===== config.mk =====
export PLATFORM = ihp-sg13g2
export DESIGN_NAME = adc_frame_scheduler
export DESIGN_NICKNAME = d
export VERILOG_FILES = /design/src/rtl/adc_frame_scheduler.sv
export SDC_FILE = /design/constraint.sdc
export NUM_CORES = 1
export LEC_CHECK = 0
export ABC_CLOCK_PERIOD_IN_PS = 1640
export BUFFER_PORTS_ARGS = -buffer_cell sg13g2_buf_2
export CELL_PAD_IN_SITES_DETAIL_PLACEMENT = 1
export CELL_PAD_IN_SITES_GLOBAL_PLACEMENT = 1
export CORE_MARGIN = 20
export CORE_UTILIZATION = 40
export DETAILED_ROUTE_END_ITERATION = 12
export PLACE_DENSITY = 0.82
export SLEW_MARGIN = 25
export SYNTH_ARGS = -nofsm -noshare
export SYNTH_HDL_FRONTEND = slang
export SYNTH_SLANG_ARGS = --single-unit

===== constraint.sdc =====
create_clock -name clk -period 1.64 [get_ports clk]
set_input_delay 0.328 -clock clk [delete_from_list [all_inputs] [get_ports clk]]
set_output_delay 0.328 -clock clk [all_outputs]
set_load 0.1 [all_outputs]

===== src/rtl/adc_frame_scheduler.sv =====
// adc_frame_scheduler
// Readout scheduler for the two-channel comparator ADC. Decides when a CIC
// sample set is captured, snapshots A, B and A-B, and sends the enabled
// channels as one framed packet on a single serial pin:
//   HEADER (4 bits) | per channel: id (2 bits) + data (WIDTH bits) | gap (1 bit)
// Frames start from a strobe divider (auto mode) or from a synchronised
// external trigger edge (external mode). Lost requests raise a sticky overrun.
module adc_frame_scheduler #(
    parameter int          WIDTH    = 13,
    parameter int          AUTO_DIV = 64,
    parameter logic [3:0]  HEADER   = 4'b1010
) (
    input  logic             clk,
    input  logic             rst,
    input  logic             enable,
    input  logic             auto_mode,
    input  logic             trig_in,
    input  logic [2:0]       ch_mask,
    input  logic             clr_ovr,
    input  logic             sample_strobe,
    input  logic [WIDTH-1:0] data_a,
    input  logic [WIDTH-1:0] data_b,
    output logic             serial_out,
    output logic             frame_sync,
    output logic             busy,
    output logic [1:0]       ch_id,
    output logic             overrun
);

    localparam int CW = (AUTO_DIV > 1) ? $clog2(AUTO_DIV) : 1;
    localparam int BW = $clog2(WIDTH + 2);
    localparam int IW = (WIDTH > 1) ? $clog2(WIDTH) : 1;

    localparam logic [CW-1:0] DIV_LAST   = CW'(AUTO_DIV - 1);
    localparam logic [BW-1:0] FIELD_LAST = BW'(WIDTH + 1);

    localparam logic [1:0] S_IDLE = 2'd0;
    localparam logic [1:0] S_HDR  = 2'd1;
    localparam logic [1:0] S_SEND = 2'd2;
    localparam logic [1:0] S_GAP  = 2'd3;

    // Index of the lowest set mask bit at or above 'from'; 3 means none left.
    function automatic logic [1:0] next_ch(input logic [2:0] m, input logic [2:0] from);
        logic [1:0] r;
        r = 2'd3;
        for (int k = 2; k >= 0; k--) begin
            if (m[k] && (k >= int'(from))) r = 2'(k);
        end
        return r;
    endfunction

    logic             trig_s1, trig_s2, trig_d, trig_edge;
    logic [CW-1:0]    strobe_cnt;
    logic             pending;
    logic [1:0]       state;
    logic [1:0]       hdr_cnt;
    logic [1:0]       cur_ch;
    logic [BW-1:0]    bit_cnt;
    logic [2:0]       mask_q;
    logic [WIDTH-1:0] shadow_a, shadow_b, shadow_d;

    logic             idle, auto_tick, ext_tick, start, ovr_event;
    logic [1:0]       nxt_ch;
    logic [IW-1:0]    bit_idx;
    logic [WIDTH-1:0] field_word;

    assign idle      = (state == S_IDLE);
    assign auto_tick = enable & auto_mode & sample_strobe & (strobe_cnt == DIV_LAST);
    // An external request waits in 'pending' until a strobe finds the scheduler idle.
    assign ext_tick  = enable & ~auto_mode & pending & sample_strobe & idle;
    assign start     = (auto_tick | ext_tick) & idle & (ch_mask != 3'b000);
    assign ovr_event = (auto_tick & ~idle) | (enable & ~auto_mode & trig_edge & pending);
    assign nxt_ch    = next_ch(mask_q, {1'b0, cur_ch} + 3'd1);
    assign bit_idx   = IW'(WIDTH + 1 - int'(bit_cnt));

    // Two-flop synchroniser for trig_in plus registered rising-edge detect.
    // NOTE: flops use non-blocking assignments so each stage samples the previous stage's pre-edge value.
    always_ff @(posedge clk or posedge rst) begin
        if (rst) begin
            trig_s1   <= 1'b0;
            trig_s2   <= 1'b0;
            trig_d    <= 1'b0;
            trig_edge <= 1'b0;
        end else begin
            trig_s1   <= trig_in;
            trig_s2   <= trig_s1;
            trig_d    <= trig_s2;
            trig_edge <= trig_s2 & ~trig_d;
        end
    end

    // Auto-mode strobe divider; held at zero whenever it is not in use.
    always_ff @(posedge clk or posedge rst) begin
        if (rst) begin
            strobe_cnt <= '0;
        end else if (!(enable && auto_mode)) begin
            strobe_cnt <= '0;
        end else if (sample_strobe) begin
            strobe_cnt <= (strobe_cnt == DIV_LAST) ? '0 : strobe_cnt + CW'(1);
        end
    end

    // External request latch: set by a trigger edge, consumed by a start tick.
    always_ff @(posedge clk or posedge rst) begin
        if (rst) begin
            pending <= 1'b0;
        end else if (!(enable && !auto_mode)) begin
            pending <= 1'b0;
        end else if (ext_tick) begin
            pending <= 1'b0;
        end else if (trig_edge) begin
            pending <= 1'b1;
        end
    end

    // Sticky overrun flag; a new event outranks a simultaneous clear.
    always_ff @(posedge clk or posedge rst) begin
        if (rst) begin
            overrun <= 1'b0;
        end else if (ovr_event) begin
            overrun <= 1'b1;
        end else if (clr_ovr) begin
            overrun <= 1'b0;
        end
    end

    // Sample snapshot at frame start; data inputs are ignored for the rest of the frame.
    // NOTE: shadows carry no reset: they are always written at frame start before any bit of them is sent.
    always_ff @(posedge clk) begin
        if (start) begin
            shadow_a <= data_a;
            shadow_b <= data_b;
            shadow_d <= data_a - data_b;
        end
    end

    // Frame sequencer: IDLE -> HDR -> SEND (one field per enabled channel) -> GAP.
    always_ff @(posedge clk or posedge rst) begin
        if (rst) begin
            state   <= S_IDLE;
            hdr_cnt <= 2'd0;
            cur_ch  <= 2'd0;
            bit_cnt <= '0;
            mask_q  <= 3'b000;
        end else begin
            case (state)
                S_IDLE: begin
                    if (start) begin
                        state   <= S_HDR;
                        hdr_cnt <= 2'd0;
                        bit_cnt <= '0;
                        mask_q  <= ch_mask;
                        cur_ch  <= next_ch(ch_mask, 3'd0);
                    end
                end
                S_HDR: begin
                    if (hdr_cnt == 2'd3) begin
                        state   <= S_SEND;
                        bit_cnt <= '0;
                    end else begin
                        hdr_cnt <= hdr_cnt + 2'd1;
                    end
                end
                S_SEND: begin
                    if (bit_cnt == FIELD_LAST) begin
                        bit_cnt <= '0;
                        if (nxt_ch == 2'd3) begin
                            state <= S_GAP;
                        end else begin
                            cur_ch <= nxt_ch;
                        end
                    end else begin
                        bit_cnt <= bit_cnt + BW'(1);
                    end
                end
                default: begin
                    state <= S_IDLE;
                end
            endcase
        end
    end

    // Output decode straight from sequencer state, so async reset clears outputs at once.
    // NOTE: every output gets a default first so no path through the block leaves one unassigned (no latches).
    always_comb begin
        serial_out = 1'b0;
        frame_sync = 1'b0;
        ch_id      = 2'd0;
        busy       = (state != S_IDLE);
        case (cur_ch)
            2'd0:    field_word = shadow_a;
            2'd1:    field_word = shadow_b;
            default: field_word = shadow_d;
        endcase
        case (state)
            S_HDR: begin
                serial_out = HEADER[~hdr_cnt];
                frame_sync = (hdr_cnt == 2'd0);
            end
            S_SEND: begin
                ch_id = cur_ch;
                if (bit_cnt < BW'(2)) begin
                    serial_out = cur_ch[~bit_cnt[0]];
                end else begin
                    serial_out = field_word[bit_idx];
                end
            end
            default: begin
                serial_out = 1'b0;
            end
        endcase
    end

endmodule


Word-level counts from Yosys, hierarchy flattened
Cells that the tools add are included.
{"block": "totals", "mem_count": 0, "ram_bits": 0, "ff_bits": 64, "input_bits": 36, "elab_cells": 124, "latchBits": 0, "rom_bits": 0}
{"block": "classes", "n_reduce_logical": 20, "div_mod_pow": 0, "n_lt_le_gt_ge": 7, "n_mul": 0, "mux": 41, "addsub": 6, "n_eq_ne": 15, "shift": 0, "bitwise_logic": 20}
{"op": "$mux 2", "count": 14}
{"op": "$pmux 13 s2", "count": 1}
{"op": "$mux 6", "count": 3}
{"op": "$and 1x1->1", "count": 13}
{"op": "$mux 1", "count": 13}
{"op": "$sub 13x13->13", "count": 1}
{"op": "$mux 4", "count": 3}
{"op": "$ne 2x2->1 const B", "count": 6}
{"op": "$pmux 4 s3", "count": 1}
{"op": "$pmux 2 s2", "count": 2}
{"op": "$reduce_and 4->1", "count": 2}
{"op": "$reduce_bool 2->1", "count": 4}
{"op": "$add 6x1->6 const B", "count": 1}
{"op": "$eq 2x2->1 const B", "count": 3}
{"op": "$eq 6x6->1 const B", "count": 1}
{"op": "$ge 1x3->1 const A", "count": 2}
{"op": "$logic_not 2->1", "count": 3}
{"op": "$pmux 2 s3", "count": 1}
{"op": "$reduce_and 3->1", "count": 2}
{"op": "$reduce_bool 3->1", "count": 2}
{"op": "$logic_and 1x1->1", "count": 5}
{"op": "$lt 4x5->1 const B", "count": 1}
{"op": "$add 4x1->4 const B", "count": 1}
{"op": "$bmux 1 s4", "count": 1}
{"op": "other kinds (18)", "count": 23}

Logic depth before layout (Yosys ltp)
Gate-level depths: netlist of run 1.
{"block": "logic_depth", "ltp_word": 10, "ltp_mapped": 9, "ltp_nobuf": 9}

Least setup slack after synthesis of run 1
OpenSTA, ideal clock, no wires.
{"block": "synth_timing", "kind": "reg-to-output", "startpoint": "register cur_ch[0]", "endpoint": "output port serial_out", "slack_ns": -0.345, "required_ns": 1.312, "path_stages_with_launch": 9, "t_arrival_ns": 1.657, "cell_sequence": "dfrbpq_1 buf_1 mux2_1 mux4_1 nand2b_1 o21ai_1 a21oi_1 a21oi_1 o21ai_1"}
{"block": "synth_via", "elab_chain_cells": 6, "word_cells_on_any_way": 9, "cone_classes": "eq/ne: 1; mux: 7; reduce/logical: 1"}
{"element": "start, declared", "line_no": "57", "text": "logic [1:0] cur_ch;"}
{"element": "start signal, assigned", "line_no": "153", "text": "cur_ch <= next_ch(ch_mask, 3'd0);"}
{"element": "start signal, assigned", "line_no": "170", "text": "cur_ch <= nxt_ch;"}
{"element": "$eq 2x1->1 or $logic_not 2->1 (tied branches)", "line_no": "190", "text": "case (cur_ch)"}
{"element": "$pmux 13 s2", "line_no": "190"}
{"element": "$bmux 1 s4", "line_no": "205", "text": "serial_out = field_word[bit_idx];"}
{"element": "$mux 1 (not written as such)", "line_no": "205"}
{"element": "$mux 1 *", "line_no": "202", "text": "if (bit_cnt < BW'(2)) begin"}
{"element": "$pmux 1 s2 *", "line_no": "195", "text": "case (state)"}
{"element": "end, declared", "line_no": "23", "text": "output logic serial_out,"}
Every way passes the cells marked *; elsewhere a longest branch is shown, timed or not. The select of a mux whose other input is x is not followed.

Final worst setup path of run 1
Same ends and word-level chain as after synthesis.

==> metrics.txt, run 1 <==
clock latency at the later pin of the worst-skew pair between 0.3 and 0.4 ns; number of cells on the critical path 9; I/O Buffers about 40; Layout Cells excl Fill 542; Root Buffer buf_4; Tmin final about 2.0 ns; Post-Place Setup Slack -0.2131 ns; WHS around 0.076 ns; Slew Limit Fails 0; fin crit share 1.209; initial antenna violation count 0; failing checks fanout limit, setup timing; post-synthesis xor/xnor area fraction 0.06093; clk_skew between 0.005 and 0.006 ns; setup TNS -0.3433 ns; Clock transition at path regs 0.03 ns; wirelength, routed ~13 mm; critical path's top delay family compound AO/OA/AOI/OAI gates; Wirelength per Cell about 23 um; Starting DRT DRC Count approximately 100; CP max stage cell o21ai_1; # clock sinks 63; Site Rows 32; Tapcell Cnt 0; drt drc 0; NumNets Final between 500 and 600; Compound-Gate Fraction of Synth Area 0.1300; Design Power roughly 4.5 mW; final setup violating endpoints 1; synthesized area 6432 um2; crit-path cells buf_8 > mux2_1 > mux4_1 > nand2b_1 > o21ai_1 > a21oi_1 > a21oi_2 > o21ai_1 > buf_16; Seq/Total Area, Yosys 0.4798; most frequent cells in the layout dfrbpq_1, buf_1, buf_2; RSZ-0062 raised after global routing true; Post-CTS Hold Fix Bufs 0; core box area between 15,000 and 20,000 um2; CP Data Required Time between 1 and 1.5 ns; fraction of layout cells with a size suffix above 1 0.1587; Final Hold Viols 0; Post-Synthesis Cells 389; hold path depth 1; max-fanout violation count 1; critical path peak fanout 7; most common cell after layout, fill and taps aside dfrbpq_1; Hold Crit Class in2reg; warnings from Yosys 1; status finished with violations; Area Overhead vs Synth 24.94%; vias per cell around 5.6; Highest Clock Rate between 500 and 600 MHz; GP Congestion slightly above 0.5; first-pass GRT wire length around 20 mm; slew margin rel. 0.8993; number of routed nets with antenna violations 0; CTS tree built; Max VDD drop 6923 uV; total placed cells including tap cells 504; crit path kind reg2out; CTS H-tree depth 4; Worst path max stage delay about 0.23 ns; Die Y-Extent 166.8 um; Synth cell types 31; vias in the first global route 3,307; Worst setup EP type output pin; Setup crit start kind flop; Worst EP arrival 1.66 ns; Lkg Pwr around 440 nW; post-synthesis mux area share 0.1027; FF+latch count, synth 63; Simple-Gate Fraction of Synth Area 0.1873; drt pass-1 iters 4; DP Wirelength 9.802 mm; PwrDens about 560 nW/um2; main combinational cell family by area after synthesis simple AND/OR/NAND/NOR gates; max cap viols 0; Overflow after GRT 0; GRT Total Usage 0.06359; most frequent CP cell o21ai_1; die area around 28,000 um2; largest net degree at the start of global routing 17; average size of a mapped cell between 15 and 20 um2; Ports 42; total clock buffers created by CTS 17; Reg2Reg Depth 8; clock tree buffer depth 2; Worst Max-Slew Pin Slew 0.2524 ns; antenna cells 0; Starting Density 0.4212; setup ws final -0.3433 ns; FILL cells between 1,000 and 1,500; WP buf/inv 2; Die W 166.8 um; total vias in the final route just over 3,000
## cells by family after synthesis
family / count (synthesis)
AOI/OAI and AO/OA: 87
muxes: 33
and+or+nand+nor: 143
buffers and inverters: 35
xor gates and xnor gates: 27
other: 1
DFF: 63
## layer usage
| layer | wire length, um | up-vias | GRT usage |
|---|---|---|---|
| Metal4 | 61 | 0 | 0 |
| Metal5 | 0 | - | 0 |
| Metal2 | 7345 | 1368 | 0.1664 |
| Metal1 | - | 1634 | - |
| Metal3 | 5199 | 14 | 0.09604 |
## stage by stage
stage / instance area [um2] / util
6_report: 8036 / 0.5263
5_1_grt: 8036 / 0.5263
4_1_cts: 7987 / 0.5231
3_5_place_dp: 7434 / 0.4868
3_3_place_gp: 7434 / 0.4868
2_1_floorplan: 6748 / -
## Yosys cell counts
cell type  number  area share
buf_2           2      0.0028
mux2_2          1      0.0031
nor2_1         31       0.035
o21ai_1        45       0.063
nor2_2          1      0.0017
nand3_1         7      0.0099
nor2b_1        14       0.020
a22oi_1         5      0.0084
xor2_1          8       0.018
mux2_1         29       0.082
inv_1          19       0.016
nor2b_2         2      0.0039
or2_1           1      0.0014
nor4_1          2      0.0034
tiehi           1      0.0011
a21o_1          3      0.0059
nand2_1        42       0.047
nor3_1          9       0.013
xnor2_1        19       0.043
mux4_1          3       0.018
nand2b_2        2      0.0045
nand2b_1       20       0.028
a21oi_1        29       0.041
buf_4           3      0.0068
a21oi_2         2      0.0045
nand4_1         7       0.012
buf_1          11       0.012
dfrbpq_1       63        0.48
and2_1          4      0.0056
nand3b_1        1      0.0020
a221oi_1        3      0.0068
## state kept, by name (all words and copies together) (netlist names)
register	cells
mask_q	2
shadow_d	13
strobe_cnt	6
shadow_b	13
trig_s2	1
pending	1
cur_ch	2
trig_s1	1
overrun	1
shadow_a	13
state	2
trig_d	1
bit_cnt	4
trig_edge	1
hdr_cnt	2
## final cells by class
type	count	area, um2	share of cell area
Clock buffer	31	493.5	0.06141
Clock inverter	1	5.443	0.0006774
Inverter	19	103.4	0.01287
Multi-Input combinational cell	290	3112	0.3872
Sequential cell	63	3088	0.3843
Tie cell	39	283.0	0.03522
Timing Repair Buffer	99	950.7	0.1183
## where the power goes
part	total (mW)	internal, mW	switching [mW]
combinational	0.722	0.377	0.346
sequential	2.50	2.38	0.124
clock	1.30	0.833	0.472
total	4.53	3.59	0.942
## path summary, 6_finish.rpt
check	from	endpoint	slack [ns]
max in group asynchronous	rst	bit_cnt[0]$_DFFE_PP0P_	0.97
worst max register to register	strobe_cnt[0]$_DFFE_PP0P_	shadow_b[6]$_DFFE_PP_	0.26
worst min-delay path	trig_in	trig_s1$_DFF_PP0_	0.08
min in group asynchronous	rst	trig_d$_DFF_PP0_	0.34
worst min register to register	trig_s1$_DFF_PP0_	trig_s2$_DFF_PP0_	0.19
worst max-delay path	cur_ch[0]$_DFFE_PP0P_	serial_out	-0.34
## what timing repair did
item | CTS | global route
pin swaps | 2 | 7
setup buffers | 3 | 3
endpoints found under the setup margin | 1 | 4
gates resized for setup | 0 | 5
No activity file was read; power rests on OpenSTA's default activity.
==> run 2: changes to the inputs <==
PLACE_DENSITY = unset   (was 0.82)
PLACE_DENSITY_LB_ADDON = 0.1   (was unset)
==> metrics.txt, run 2 (synthesis results as in run 1) <==
status finished with violations; failing checks fanout limit, setup timing; # clock sinks 63; wirelength, routed around 12 mm; clock tree buffer depth 2; max cap viols 0; Ports 42; vias in the first global route 3,328; Worst setup EP type output pin; Area Overhead vs Synth 24.43%; PwrDens approximately 560 nW/um2; CTS tree built; vias per cell 5.554; biggest regs shadow_a (13), shadow_b (13), shadow_d (13); most frequent cells in the layout dfrbpq_1, buf_1, buf_2; setup ws final -0.3177 ns; reg2reg end shadow_a[4]$_DFFE_PP_; max-fanout violation count 1; Wirelength per Cell 22.85 um; Tapcell Cnt 0; crit path kind reg2out; fraction of layout cells with a size suffix above 1 0.1621; Lkg Pwr 441.2 nW; die area ~28,000 um2; largest net degree at the start of global routing 17; GP Congestion 0.5177; RSZ-0062 raised after global routing true; antenna cells 0; Tmin final between 1.5 and 2 ns; total clock buffers created by CTS 17; hold path start trig_in; critical path peak fanout 8; Post-CTS Hold Fix Bufs 0; Die W 166.8 um; Site Rows 32; Overflow after GRT 0; Design Power ~4.5 mW; drt drc 0; NumNets Final ~570; Max VDD drop 9883 uV; Root Buffer buf_4; Starting Density 0.4212; reg-to-reg startpoint strobe_cnt[0]$_DFFE_PP0P_; final setup violating endpoints 1; drt pass-1 iters 4; Slew Limit Fails 0; CTS H-tree depth 4; core box area about 15,000 um2; GRT Total Usage 0.06324; Worst Max-Slew Pin Slew 0.2962 ns; most common cell after layout, fill and taps aside dfrbpq_1; FILL cells around 1,100; clock latency at the later pin of the worst-skew pair 0.33 ns; total vias in the final route 3,016; CP Data Required Time 1.31 ns; Hold Crit Class in2reg; number of routed nets with antenna violations 0; DP Wirelength around 9.6 mm; WHS roughly 0.086 ns; Clock transition at path regs ~0.030 ns; clk_skew between 0.003 and 0.004 ns; hold path depth 1; fin crit share 1.194; Starting DRT DRC Count about 120; initial antenna violation count 0; Die Y-Extent 166.8 um; reg-to-reg setup timing slack between 0.2 and 0.25 ns; Final Hold Viols 0; end of the worst hold path trig_s1$_DFF_PP0_; first-pass GRT wire length between 20 and 25 mm; I/O Buffers a little over 40; slew margin rel. 0.8819; Reg2Reg Depth 10; Setup crit start kind flop; Worst EP arrival 1.63 ns; Highest Clock Rate approximately 500 MHz
[run 2: cell type report]
class,count,area [um2],share of cell area
repair buffers,100,916.3,0.1145
tie cells,39,283.0,0.03537
clock inverters,1,5.443,0.0006801
clock buffers,31,493.5,0.06166
inverters,19,103.4,0.01292
multi-input cells,290,3112,0.3888
flip-flops and latches,63,3090,0.3861
[run 2: critical path, stage by stage (launching register included)]
cell and delay [ns]:
dfrbpq_2 0.26, buf_8 0.12, mux2_1 0.17, mux4_1 0.18, nand2b_1 0.08, o21ai_1 0.05
a21oi_1 0.09, a21oi_2 0.07, o21ai_1 0.07, buf_2 0.10, buf_16 0.09
[run 2: power breakdown]
group	internal (mW)	total [mW]	switching, mW
Clock	0.831	1.30	0.471
Sequential	2.38	2.50	0.118
Combinational	0.358	0.698	0.340
[run 2: through the flow]
step	TNS, ns	cells	setup slack (ns)	util	area (um2)
finish	-0.3177	543	-0.3177	0.5241	8003
floorplan	-0.2378	427	-0.2378	-	6748
global placement	-0.2776	509	-0.09886	0.4890	7466
detailed placement	-0.9871	510	-0.2435	0.4894	7474
CTS	-0.3625	542	-0.3625	0.5221	7972
global route	-0.4395	543	-0.4395	0.5241	8003
[run 2: what timing repair did]
item | 4_1_cts | 5_1_grt
gates resized for setup | 0 | 6
setup buffers | 0 | 1
endpoints found under the setup margin | 1 | 6
pin swaps | 1 | 5
[run 2: worst max-delay path by stage]
stage / startpoint / end
final: cur_ch[0]$_DFFE_PP0P_ / serial_out
after global routing: cur_ch[0]$_DFFE_PP0P_ / serial_out
after CTS: cur_ch[0]$_DFFE_PP0P_ / serial_out
after detailed placement: data_b[2] / shadow_d[12]$_DFFE_PP_
after global placement: data_b[2] / shadow_d[12]$_DFFE_PP_
after floorplan: cur_ch[0]$_DFFE_PP0P_ / serial_out
[run 2: metal layers]
layer   vias to the layer above  share of wire  wire length (um)  global-route usage
Metal4                        0         0.0097               120           0.0006450
Metal1                     1638              -                 -                   -
Metal2                     1356           0.56              6997              0.1595
Metal3                       22           0.43              5287             0.09963
Metal5                        -              0                 0                   0
